File: src/rtl/alarm_sequencer.sv
// Alarm sequencer: arms on a rising clock/alarm match, rings, snoozes,
// auto-silences after a timeout and re-rings after each snooze interval.
module alarm_sequencer #(
  parameter int RING_MIN   = 5,
  parameter int SNOOZE_MIN = 9,
  parameter int MAX_SNOOZE = 3,
  parameter int CW         = 4
) (
  input  logic          ck,
  input  logic          reset,
  input  logic          sec,
  input  logic          min,
  input  logic          enable,
  input  logic          match,
  input  logic          snooze,
  input  logic          stop,
  output logic          ring,
  output logic          blink,
  output logic          snoozing,
  output logic [CW-1:0] snooze_left,
  output logic [1:0]    state
);

  typedef enum logic [1:0] {
    IDLE   = 2'd0,
    RING   = 2'd1,
    SNOOZE = 2'd2,
    DONE   = 2'd3
  } state_e;

  localparam logic [CW-1:0] RING_LAST = CW'(RING_MIN - 1);
  localparam logic [CW-1:0] WAIT_LAST = CW'(SNOOZE_MIN - 1);
  localparam logic [CW-1:0] LEFT_INIT = CW'(MAX_SNOOZE);

  state_e        state_q, state_d;
  logic [CW-1:0] ring_cnt_q, ring_cnt_d;
  logic [CW-1:0] wait_cnt_q, wait_cnt_d;
  logic [CW-1:0] left_q, left_d;
  logic          blink_q, blink_d;
  logic          snooze_q, stop_q, match_q;

  logic snooze_rise, stop_rise, match_rise;

  assign snooze_rise = snooze & ~snooze_q;
  assign stop_rise   = stop & ~stop_q;
  assign match_rise  = match & ~match_q;

  always_comb begin
    state_d    = state_q;
    ring_cnt_d = ring_cnt_q;
    wait_cnt_d = wait_cnt_q;
    left_d     = left_q;
    blink_d    = blink_q;
    unique case (state_q)
      IDLE: begin
        if (enable && match_rise) begin
          state_d    = RING;
          ring_cnt_d = '0;
          left_d     = LEFT_INIT;
          blink_d    = 1'b0;
        end
      end
      RING: begin
        if (!enable) begin
          state_d = IDLE;
          blink_d = 1'b0;
        end else if (stop_rise) begin
          state_d = DONE;
          blink_d = 1'b0;
        end else if (snooze_rise && left_q != '0) begin
          state_d    = SNOOZE;
          left_d     = left_q - 1'b1;
          wait_cnt_d = '0;
          blink_d    = 1'b0;
        end else if (min && ring_cnt_q == RING_LAST) begin
          state_d = DONE;
          blink_d = 1'b0;
        end else begin
          if (min) ring_cnt_d = ring_cnt_q + 1'b1;
          if (sec) blink_d = ~blink_q;
        end
      end
      SNOOZE: begin
        if (!enable) begin
          state_d = IDLE;
        end else if (stop_rise) begin
          state_d = DONE;
        end else if (min) begin
          if (wait_cnt_q == WAIT_LAST) begin
            state_d    = RING;
            ring_cnt_d = '0;
            blink_d    = 1'b0;
          end else begin
            wait_cnt_d = wait_cnt_q + 1'b1;
          end
        end
      end
      DONE: begin
        // Held until the matching minute ends, so it cannot re-ring
        if (!enable || !match) state_d = IDLE;
      end
      default: state_d = IDLE;
    endcase
  end

  always_ff @(posedge ck) begin
    if (reset) begin
      state_q    <= IDLE;
      ring_cnt_q <= '0;
      wait_cnt_q <= '0;
      left_q     <= LEFT_INIT;
      blink_q    <= 1'b0;
      snooze_q   <= 1'b0;
      stop_q     <= 1'b0;
      match_q    <= 1'b1;
    end else begin
      state_q    <= state_d;
      ring_cnt_q <= ring_cnt_d;
      wait_cnt_q <= wait_cnt_d;
      left_q     <= left_d;
      blink_q    <= blink_d;
      snooze_q   <= snooze;
      stop_q     <= stop;
      match_q    <= match;
    end
  end

  assign ring        = (state_q == RING);
  assign snoozing    = (state_q == SNOOZE);
  assign blink       = blink_q;
  assign snooze_left = left_q;
  assign state       = state_q;

endmodule

File: config.mk
export PLATFORM = ihp-sg13g2
export DESIGN_NAME = alarm_sequencer
export DESIGN_NICKNAME = d
export VERILOG_FILES = /design/src/rtl/alarm_sequencer.sv
export SDC_FILE = /design/constraint.sdc
export NUM_CORES = 1
export LEC_CHECK = 0
export BUFFER_PORTS_ARGS = -buffer_cell sg13g2_buf_2
export CAP_MARGIN = 20
export CORE_AREA = 25 25 88 91
export CTS_BUF_LIST = sg13g2_buf_8
export DETAILED_ROUTE_END_ITERATION = 10
export DIE_AREA = 0 0 113 116
export PLACE_DENSITY = 0.76
export SETUP_SLACK_MARGIN = 0.15
export SLEW_MARGIN = 25
export SYNTH_ARGS = -nofsm -noshare
export SYNTH_HDL_FRONTEND = slang
export SYNTH_SLANG_ARGS = --single-unit
File: constraint.sdc
create_clock -name ck -period 3.2 [get_ports ck]
set_input_delay 0.48 -clock ck [delete_from_list [all_inputs] [get_ports ck]]
set_output_delay 0.48 -clock ck [all_outputs]
set_load 0.01 [all_outputs]
---- Word level (Yosys, flattened, before mapping) ----
Index checks and enable logic that the tools add are counted.
cells by class
  add/sub/neg operators ................... 3
  multipliers ............................. 0
  div/mod/pow operators ................... 0
  magnitude comparators ................... 0
  equal/unequal tests ..................... 22
  shifts and indexed selects .............. 0
  muxes and demuxes ....................... 46
  bitwise operators ....................... 7
  reductions and logical operators ........ 16
operators with widths
  cell                                                 number
  two-way mux 4 bit                                    21
  != test 2 bit, second input constant                 11
  two-way mux 2 bit                                    10
  one-hot mux 4 bit (2 select lines)                   2
  one-hot mux 4 bit (3 select lines)                   1
  AND reduction 11 bit                                 1
  two-way mux 1 bit                                    10
  AND reduction 5 bit                                  2
  adder 4 x 1 -> 4 bit, second input constant          2
  one-hot mux 2 bit (4 select lines)                   1
  AND reduction 8 bit                                  1
  AND reduction 7 bit                                  1
  != test 6 x 3 -> 1 bit, second input constant        1
  != test 5 x 2 -> 1 bit, second input constant        1
  equality test 2 bit, second input constant           2
  equality test 4 x 3 -> 1 bit, second input constant  1
  equality test 4 bit, second input constant           1
  != test 2 x 1 -> 1 bit, second input constant        2
  != test 4 x 2 -> 1 bit, second input constant        1
  != test 4 x 3 -> 1 bit, second input constant        1
  inverter 1 bit                                       4
  nonzero test 2 bit                                   2
  nonzero test 4 bit                                   1
  subtractor 4 x 1 -> 4 bit, second input constant     1
  other kinds (8)                                      13
storage, ports and cells
  bits in registers ....................... 18
  bits in latches ......................... 0
  RAM bits ................................ 0
  bits in read-only memories .............. 0
  input bits .............................. 8
  word-level logic and storage cells ...... 102
  memories ................................ 0

---- Longest topological paths before layout ----
Gate-level depths: netlist (run 1).
  depth after elaboration ................. 7
  gate-level depth with buffers ........... 7
  depth with buffers taken out ............ 7

---- Worst setup path before layout (run 1) ----
No wires, ideal clock.
  path kind ............................... in2reg
  start point ............................. input snooze
  end point ............................... register ring_cnt_q[3]
  setup time .............................. 0.127 ns
  arrival time ............................ 1.219 ns
  data required time ...................... 3.073 ns
  slack ................................... 1.854 ns
  cell stages on the path ................. 5
  path through ............................ nor2b_1 a221oi_1 nand4_1 or4_1 o21ai_1
between the ends
  longest elaborated chain between the ends .. 4
ends and longest elaborated chain
  what                                   RTL line  text
  start, declared                        15        input logic snooze,
  bitwise AND 1 bit                      44        assign snooze_rise = snooze & ~snooze_q;
  logical AND 1 bit                      70        end else if (snooze_rise && left_q != '0) begin
  != test 2 bit (no source line)         --
  AND reduction 11 bit (no source line)  --
  end signal, assigned                   118       ring_cnt_q <= ring_cnt_d;
  end, declared                          36        logic [CW-1:0] ring_cnt_q, ring_cnt_d;
No other way between the ends.
A chain may end at the register's enable or synchronous reset.

---- Final worst setup path (run 1) ----
  start point ............................. input enable
  end point ............................... register ring_cnt_q[3]
between the ends
  longest elaborated chain between the ends .. 3
  elaborated cells between the ends (all ways) .. 5
  classes of those cells .................. 3 x eq/ne; 2 x reduce/logical
ends and longest elaborated chain
  what                                     RTL line  text
  start, declared                          13        input logic enable,
  logical AND 1 bit                        56        if (enable && match_rise) begin
  != test 2 bit (no source line)           --
  AND reduction 11 bit (no source line) *  --
Every way passes the cells marked *; elsewhere a longest branch is shown, timed or not.

==> results of run 1 <==
## through the flow
stage | cell area, um^2 | power (mW) | hold slack, ns
finish | 2490 | 0.513 | 0.305
CTS | 2490 | 0.518 | 0.308
global route | 2490 | 0.534 | 0.321
detailed placement | 2360 | 0.339 | 0.301
global placement | 2360 | 0.338 | 0.283
floorplan | 2200 | 0.327 | 0.275
## state kept, by name (all words and copies together) (netlist names)
| signal | flops |
|---|---|
| wait_cnt_q | 4 |
| ring_cnt_q | 4 |
| snooze_q | 1 |
| snooze_left | 4 |
| stop_q | 1 |
| blink | 1 |
| match_q | 1 |
| state | 2 |
## cells in the mapped netlist, drive strengths merged
master  count  area share [%]
and4        2             1.4
nor3        6             2.6
or4         6             4.2
and3        1            0.61
nand2b      6             2.9
tiehi       1            0.35
nand3b      1            0.61
a21o        3             1.8
a221oi      4             2.8
nand3       9             3.9
inv        13             3.4
dfrbpq     18              42
and2        7             3.1
nand4       4             2.1
buf         2            0.70
a22oi       2             1.0
nor2        7             2.4
nor4        2             1.0
nand2      16             5.6
o21ai      18             7.9
or2         1            0.44
a21oi      14             6.1
nor2b       6             2.6
## worst min-delay path, delay by kind of cell, from the launching register on
kind,cells,cell delay [ns]
flip-flops,1,0.18
AND/OR/NAND/NOR,1,0.04
AO/OA/AOI/OAI,1,0.05
## path summary, 6_finish.rpt
| check | to | slack (ns) | depth (start not counted) |
|---|---|---|---|
| worst min register to register | ring_cnt_q[3] | 0.31 | 2 |
| worst min-delay path | ring_cnt_q[3] | 0.31 | 2 |
| worst max register to register | ring_cnt_q[3] | 1.76 | 5 |
| worst max-delay path | ring_cnt_q[3] | 1.75 | 7 |
## kinds of logic (layout without fill, tap and decap cells)
logic type / count (synthesis) / count (layout) / synth area share, %
other: 1 / 18 / 0.349
DFF: 18 / 18 / 42.4
AOI/OAI and AO/OA: 41 / 41 / 19.6
buffers and inverters: 15 / 40 / 4.10
and+or+nand+nor: 74 / 74 / 33.5
## layer usage
metal | global-route usage, % | vias to the layer above | wire length, um
Metal5 | 0 | - | 0
Metal4 | 0.422 | 0 | 195
Metal3 | 7.17 | 41 | 1830
Metal2 | 11.7 | 533 | 2120
Metal1 | - | 618 | -
## report_power, final
part | switching [mW] | total [mW] | internal (mW)
combinational | 0.0208 | 0.0316 | 0.0108
clock | 0.0595 | 0.176 | 0.117
sequential | 0.00169 | 0.305 | 0.304
total | 0.0820 | 0.513 | 0.431
## layout by cell type, fill, tap and decap left out
cell type and n:
nand3b_1 1, dfrbpq_1 18, a21oi_1 14, nand3_1 9, and2_1 7, or2_1 1
inv_1 15, nand2_1 16, a221oi_1 4, nor3_1 6, nor4_1 2, o21ai_1 18
nand2b_1 5, nor2b_1 6, nor2_1 7, buf_1 4, tiehi 18, a21o_1 3
and4_1 2, nand4_1 4, buf_8 5, and3_1 1, a22oi_1 2, buf_2 16
or4_1 6, nand2b_2 1
## area by class of cell
class                      instances  area, um^2
fill                             235        1520
inverter                          13        70.8
clock inverter                     2        10.9
timing repair buffer              20         174
multi-input combinational        115        1100
sequential                        18         882
tie                               18         131
clock buffer                       5         118
==> summary.txt, run 1 <==
Critical path
  • Slowest stage cell, crit path: a221oi_1
  • Buf/Inv on CP: 2
  • Worst setup path category: primary input to flip-flop
  • Largest stage delay on the critical path: 0.25 ns
  • Worst R2R Start: snooze_left[0]
  • Delay-heaviest family, CP: simple AND/OR/NAND/NOR gates
  • Crit path capture type: flip-flop
  • CP cell instances: buf_2, buf_1, nand2_1, a221oi_1, nand4_1, or4_1, o21ai_1
  • WP data arrival: 1.46 ns
  • WP data required: 3.21 ns
  • Crit Path Max Fanout: 8
  • Type of origin of the critical path: primary input
  • Setup crit start: enable

CTS
  • Postcts setup bufs: 0
  • Clock latency on the worst-skew pair: 0.14 ns
  • Post-CTS Hold Buffers: 0
  • Clk buf depth: 2
  • Num CTS Buffers: 5
  • CTS tree: built
  • Clock slew at reported path FFs: 0.02 ns
  • Post-cts sizing count: 0
  • Clock root buffer master: buf_8
  • Num Clock Sinks: 18
  • Htree depth: 2

GRT
  • Vias in the first global route: 1150
  • Global-route wire length before repair: 6900 um
  • Total track usage: 4.70%
  • Initial antenna violation count: 0
  • Largest net degree at the start of global routing: 9
  • GRT overflow: 0

Floorplanning
  • Die area: 13100 um^2
  • Die width: 113 um
  • Initial Util: 51.9%
  • N_taps: 0
  • Die height: 116 um
  • Site Rows: 17
  • Core Area: 4010 um^2
  • Ports: 17

Timing
  • Fin crit share: 45.3%
  • Max Fclk: 690 MHz
  • Total negative slack: 0 ns
  • Clock Skew: 0.000892 ns
  • Pins over their fanout limit: 0
  • Final worst setup slack: 1.75 ns
  • Setup violations, final: 0
  • RSZ-0062 raised after global routing: no
  • Rel. slew slack: 85.7%
  • Final Hold Vio Count: 0
  • Max Slew Vio Count: 0
  • Slew @ Worst Pin: 0.359 ns
  • Final min period: 1.45 ns

Run
  • Max Cap Violations: 0

Detailed routing
  • DRC viols: 0
  • Routed Antenna Nets: 0
  • Final wirelength: 4150 um
  • DR vias: 1192
  • Vias per inst: 6.24
  • First-pass DRT Iterations: 4
  • Drt initial violations: 133
  • DR WL/cell: 21.7 um

Cells and area
  • Non-filler cells, final: 191
  • N_diodes: 0
  • Area growth syn-to-layout: 19.8%
  • Post-layout nets: 199
  • Fraction of layout cells with a size suffix above 1: 11.5%
  • Final core occ: 62.1%

Logic synthesis
  • Cell Area, Synth: 2080 um^2
  • Yosys warning count: 1
  • #FFs+latches synth: 18
  • Cells after synthesis: 149
  • Register area share after synthesis: 42.4%
  • Number of distinct library cells after synthesis: 24
  • Syn Area/Cell: 14.0 um^2

Placed design
  • Dpl hpwl: 3260 um
  • Placed cells: 184
  • Port buffer count: 16
  • RePlAce Congestion: 0.502
  • DP Worst Slack: 1.61 ns

Status
  • Status: finished clean

Min path
  • Worst Hold Class: flip-flop to flip-flop
  • Hold Startpoint: ring_cnt_q[3]

Power
  • Leakage: 101 nW
  • Peak VDD IR: 0.00181 V
  • Power density cells: 206 nW/um^2
(Power assumes the default switching activity.)
==> run 2, diff against run 1 <==
Settings changed: CORE_AREA 25 25 88 91 to 25 25 89 92, DIE_AREA 0 0 113 116 to 0 0 114 117, PLACE_DENSITY 0.76 to 0.77.
Clock period 3.2 ns to 1.3 ns, I/O delays scaled along.
==> run 2 against run 1 <==
Die area increased by 1.8%. Routed wire length increased by 12%. Combinational power increased to 2.7 times the previous value. Critical path depth decreased by 1. Count of clock-buffer cells in the layout unchanged. Core utilization increased by 2.3 points. Worst setup slack got worse by 1.6 ns. Register-to-register slack got worse by 1.6 ns. Global-route usage increased by 0.27 points. Sequential power increased by 150%. Critical path type is now flip-flop to flip-flop. Largest power group unchanged. Highest routed layer unchanged.
==> summary.txt, run 2 (synthesis results as in run 1) <==
Critical path
  • Type of origin of the critical path: flip-flop
  • Crit path capture type: flip-flop
  • Slowest stage cell, crit path: or4_1
  • Largest stage delay on the critical path: 0.22 ns (-0.03 ns)
  • WP data arrival: 1.18 ns (-0.28 ns)
  • R2R setup slack: 0.13 ns (-1.63 ns)
  • CP cell instances: or4_1, a221oi_1, buf_2, and4_1, o21ai_1, a21oi_1
  • Worst R2R Start: snooze_left[1]
  • Crit Reg-Reg Endpoint: ring_cnt_q[2]
  • WP data required: 1.31 ns (-1.90 ns)
  • Worst setup path category: flip-flop to flip-flop
  • Delay-heaviest family, CP: simple AND/OR/NAND/NOR gates
  • Worst-case reg-to-reg path depth: 6 (+1)
  • Crit Path Max Fanout: 5 (-3)
  • Buf/Inv on CP: 1 (-1)

Power
  • Leakage: 100 nW (-1.4%)
  • Logic pwr share: 6.7% (+0.5 points)
  • Internal power: 1.07 mW (+150%)
  • Power density cells: 488 nW/um^2 (+140%)
  • Switching share of power: 16.9% (+0.88 points)
  • Seq pwr share: 58.7% (-0.8 points)
  • Clock power share: 34.6% (+0.3 points)
  • Peak VDD IR: 0.00823 V (+350%)
  • Switch Pwr: 0.216 mW (+160%)
  • Total power: 1.28 mW (+150%)

Status
  • Status: finished clean

Timing
  • Final min period: 1.17 ns
  • Setup violations, final: 0 (unchanged)
  • Clock Skew: 0.000915 ns (+0.0000230 ns)
  • Slew @ Worst Pin: 0.244 ns (-0.115 ns)
  • WHS: 0.226 ns (-0.0796 ns)
  • Rel. slew slack: 90.3% (+4.6 points)
  • Max Slew Vio Count: 0 (unchanged)
  • Max Fclk: 856 MHz
  • RSZ-0062 raised after global routing: yes
  • Final Hold Vio Count: 0 (unchanged)
  • Fin crit share: 89.8%
  • Pins over their fanout limit: 0 (unchanged)
  • Final worst setup slack: 0.132 ns (-1.62 ns)
  • Total negative slack: 0 ns (unchanged)

GRT
  • Global-route wire length before repair: 7550 um (+9.5%)
  • GRT overflow: 0 (unchanged)
  • Vias in the first global route: 1228 (+6.8%)
  • Initial antenna violation count: 0 (unchanged)
  • Total track usage: 4.98% (+0.27 points)
  • Largest net degree at the start of global routing: 9 (unchanged)

Cells and area
  • Area occupied by multi-input gates: 1120 um^2 (+1.6%)
  • Fill count: 228 (-3.0%)
  • Post-layout nets: 211 (+6.0%)
  • Most common cell after layout, fill and taps aside: buf_2
  • Most frequent cells in the layout: buf_2, o21ai_1, tiehi
  • Final core occ: 64.4% (+2.3 points)
  • Non-filler cells, final: 203 (+6.3%)
  • Fraction of layout cells with a size suffix above 1: 18.2% (+6.7 points)
  • Final non-filler cell area: 2620 um^2 (+5.3%)
  • Area growth syn-to-layout: 26.2%
  • Seq. cell area: 893 um^2 (+1.2%)
  • N_diodes: 0 (unchanged)

Detailed routing
  • First-pass DRT Iterations: 4 (unchanged)
  • DR vias: 1247 (+4.6%)
  • Vias per inst: 6.14 (-1.6%)
  • Wire length on Metal2: 2610 um (+23%)
  • DR WL/cell: 22.8 um (+5.2%)
  • DRC viols: 0 (unchanged)
  • Routed Antenna Nets: 0 (unchanged)
  • Final wirelength: 4630 um (+12%)
  • Metal4 WL post-DR: 149 um (-24%)
  • Drt initial violations: 77 (-42%)
  • Wire length on Metal3: 1880 um (+2.6%)

CTS
  • Clock slew at reported path FFs: 0.03 ns (about the same)
  • CTS tree: built
  • Post-CTS Hold Buffers: 0 (unchanged)
  • Htree depth: 2 (unchanged)
  • Clock latency on the worst-skew pair: 0.14 ns (about the same)
  • Clock root buffer master: buf_8
  • Clk buf depth: 2 (unchanged)
  • Num Clock Sinks: 18 (unchanged)
  • Num CTS Buffers: 5 (unchanged)

Placed design
  • DP Worst Slack: 0.0835 ns (-1.53 ns)
  • RePlAce Congestion: 0.515 (+2.5%)
  • Dpl hpwl: 3510 um (+7.5%)
  • Port buffer count: 16 (unchanged)
  • Placed cell area: 2400 um^2 (+1.6%)
  • Placed cells: 189 (+2.7%)

Run
  • Max Cap Violations: 0 (unchanged)

Min path
  • Worst Hold Class: primary input to flip-flop
  • Hold Path Depth: 2 (unchanged)
  • Hold path endpoint: snooze_q
  • Hold Startpoint: snooze

Floorplanning
  • Site Rows: 17 (unchanged)
  • Die width: 114 um (+0.88%)
  • Ports: 17 (unchanged)
  • N_taps: 0 (unchanged)
  • Initial Util: 51.1% (-0.79 points)
  • Die area: 13300 um^2 (+1.8%)
  • Core Area: 4070 um^2 (+1.5%)
  • Die height: 117 um (+0.86%)
==> run 2: worst max path at each step <==
stage                    from  depth (start not counted)  slack [ns]            end
2_1_floorplan  snooze_left[3]                          5        0.09  ring_cnt_q[3]
4_1_cts        snooze_left[0]                          6        0.15  ring_cnt_q[2]
6_report       snooze_left[1]                          6        0.13  ring_cnt_q[2]
3_3_place_gp         state[1]                          6        0.08       state[1]
5_1_grt        snooze_left[1]                          6        0.07  ring_cnt_q[2]
3_5_place_dp         state[1]                          6        0.08       state[1]
==> run 2: layout make-up <==
type | instances | share of cell area (%)
multi-input cells | 115 | 42.8
flip-flops and latches | 18 | 34.0
repair buffers | 32 | 10.4
tie cells | 18 | 4.98
clock buffers | 5 | 4.50
inverters | 13 | 2.84
clock inverters | 2 | 0.415
==> run 2: power groups by stage <==
stage	clock network [mW]	logic (mW)	registers, mW
5_1_grt	0.473	0.0953	0.753
2_1_floorplan	0	0.0480	0.757
4_1_cts	0.445	0.0812	0.752
3_5_place_dp	0	0.0795	0.757
6_report	0.444	0.0852	0.753
3_3_place_gp	0	0.0766	0.757
==> run 2: routing by layer <==
metal	up-vias	share of wire, %	global-route usage, %
Metal1	638	-	-
Metal2	563	56	13.5
Metal3	46	40	7.03
Metal4	0	3.2	0
Metal5	-	0	0
==> run 2: worst reg2reg max path: stages (launching register included) <==
cell and delay [ns]:
dfrbpq_2 0.18, or4_1 0.22, a221oi_1 0.20, buf_2 0.16, and4_1 0.15, o21ai_1 0.06, a21oi_1 0.08
==> run 2: timing repair <==
action | 4_1_cts | 5_1_grt
setup buffers | 5 | 2
gates resized for setup | 3 | 9
setup endpoints to repair | 9 | 16
cloned | 0 | 0
pin swaps | 3 | 11
==> run 3, diff against run 2 <==
Settings changed: CORE_AREA 25 25 89 92 to 25 25 90 93, CTS_BUF_LIST sg13g2_buf_8 to sg13g2_buf_16, DIE_AREA 0 0 114 117 to 0 0 115 118, PLACE_DENSITY 0.77 to 0.75.
==> run 3 against run 2 <==
Sequential cell count unchanged. Maximum frequency increased by 1.0%. Clock power increased by 70%. Worst setup slack improved by 0.012 ns. First-iteration DRC count increased by 64%. Hold slack improved by 0.0015 ns. Core utilization increased by 4.1 points. Register-to-register slack about the same. Design area increased by 8.0%. Highest routed layer unchanged.
==> summary.txt, run 3 (synthesis results as in run 1) <==
Status
  • Status: finished clean

CTS
  • CTS tree: built
  • Clock latency on the worst-skew pair: 0.13 ns (about the same)
  • Post-CTS Hold Buffers: 0 (unchanged)
  • Htree depth: 2 (unchanged)
  • Num Clock Sinks: 18 (unchanged)
  • Clock root buffer master: buf_16
  • Num CTS Buffers: 5 (unchanged)
  • Clock slew at reported path FFs: 0.02 ns (about the same)
  • Clk buf depth: 2 (unchanged)

Critical path
  • WP data arrival: 1.16 ns (-0.02 ns)
  • Crit path capture type: flip-flop
  • WP data required: 1.30 ns (about the same)
  • Worst setup path category: flip-flop to flip-flop
  • Crit Reg-Reg Endpoint: ring_cnt_q[3]
  • Worst-case reg-to-reg path depth: 5 (-1)
  • R2R setup slack: 0.14 ns (about the same)
  • Worst R2R Start: snooze_left[3]
  • Setup crit start: snooze_left[3]
  • Type of origin of the critical path: flip-flop
  • Crit Path Max Fanout: 4 (-1)

Detailed routing
  • DR WL/cell: 22.4 um (-1.8%)
  • Routed Antenna Nets: 0 (unchanged)
  • Drt initial violations: 126 (+64%)
  • DR vias: 1311 (+5.1%)
  • Vias per inst: 6.07 (-1.2%)
  • DRC viols: 0 (unchanged)
  • Final wirelength: 4840 um (+4.5%)
  • First-pass DRT Iterations: 4 (unchanged)

Timing
  • Setup violations, final: 0 (unchanged)
  • Pins over their fanout limit: 0 (unchanged)
  • Final min period: 1.16 ns (-0.0117 ns)
  • Rel. slew slack: 89.8% (-0.50 points)
  • Slew @ Worst Pin: 0.257 ns (+0.0126 ns)
  • Fin crit share: 88.9% (-0.90 points)
  • Max Slew Vio Count: 0 (unchanged)
  • RSZ-0062 raised after global routing: yes
  • Final Hold Vio Count: 0 (unchanged)
  • Clock Skew: 0.000640 ns (-0.000275 ns)
  • Total negative slack: 0 ns (unchanged)
  • Max Fclk: 865 MHz (+1.0%)

GRT
  • Total track usage: 4.97% (-0.011 points)
  • Initial antenna violation count: 0 (unchanged)
  • GRT overflow: 0 (unchanged)
  • Global-route wire length before repair: 7360 um (-2.6%)
  • Largest net degree at the start of global routing: 9 (unchanged)
  • Vias in the first global route: 1198 (-2.4%)

Min path
  • Worst Hold Class: primary input to flip-flop
  • Hold Path Depth: 2 (unchanged)
  • Hold path endpoint: snooze_q
  • Hold Startpoint: snooze

Placed design
  • RePlAce Congestion: 0.470 (-8.6%)
  • Placed cell area: 2410 um^2 (+0.30%)
  • Dpl hpwl: 3590 um (+2.3%)
  • Port buffer count: 16 (unchanged)

Cells and area
  • Most frequent cells in the layout: buf_1, buf_2, o21ai_1, tiehi, nand2_1
  • Post-layout nets: 224 (+6.2%)
  • Most common cell after layout, fill and taps aside: buf_1
  • N_diodes: 0 (unchanged)
  • Area growth syn-to-layout: 36.2%
  • Fraction of layout cells with a size suffix above 1: 19.4% (+1.2 points)
  • Final non-filler cell area: 2830 um^2 (+8.0%)

Floorplanning
  • Core Area: 4130 um^2 (+1.5%)
  • Site Rows: 17 (unchanged)
  • Die width: 115 um (+0.88%)
  • Ports: 17 (unchanged)
  • Initial Util: 50.3% (-0.76 points)
  • Die height: 118 um (+0.85%)
  • Die area: 13600 um^2 (+1.7%)
  • N_taps: 0 (unchanged)

Run
  • Max Cap Violations: 0 (unchanged)

Power
  • Peak VDD IR: 0.00828 V (+0.60%)
  • Power density cells: 564 nW/um^2 (+15%)
  • Leakage: 98.1 nW (-1.9%)
-- run 3: per-stage QoR --
step                total power, mW  setup WS [ns]  hold slack, ns  cells  utilization [%]
floorplan                     0.805         0.0871           0.276    166                -
global placement              0.835         0.0559           0.292    190             58.3
detailed placement            0.838         0.0220           0.305    190             58.3
CTS                            1.60          0.142           0.221    200             64.7
global route                   1.65         0.0724           0.230    216             68.5
finish                         1.60          0.144           0.227    216             68.5
-- run 3: where the power goes --
part           switching [mW]  internal [mW]
combinational          0.0571         0.0314
sequential            0.00403          0.750
clock                   0.191          0.563
total                   0.252           1.34
-- run 3: routing by layer --
metal   share of wire [%]  routed length (um)  track usage [%]
Metal5                  0                   0                0
Metal4                6.3                 305                0
Metal3                 39                1870             7.26
Metal2                 55                2660             13.2
-- run 3: area by class of cell --
type                       instances  area (um^2)
clock inverter                     2         10.9
timing repair buffer              45          365
clock buffer                       5          227
multi-input combinational        115         1130
sequential                        18          896
tie                               18          131
fill                             207         1300
inverter                          13         72.6
-- run 3: how the worst max path moves through the flow --
| stage | end | slack (ns) | cells past startpoint |
|---|---|---|---|
| finish | ring_cnt_q[3] | 0.14 | 5 |
| global route | state[1] | 0.07 | 8 |
| CTS | state[1] | 0.14 | 6 |
| detailed placement | state[1] | 0.02 | 6 |
| global placement | state[1] | 0.06 | 6 |
| floorplan | ring_cnt_q[3] | 0.09 | 5 |
-- run 3: critical path, cell delays in order (launching register included) --
cell      delay, ns
dfrbpq_2       0.18
or4_1          0.23
a221oi_1       0.19
nand4_1        0.18
or4_1          0.20
o21ai_1        0.04
-- run 3: timing repair --
action	4_1_cts	5_1_grt
pin swaps	1	7
resized for setup	2	14
setup buffers	3	16
endpoints found under the hold margin	0	0
setup endpoints to repair	10	13
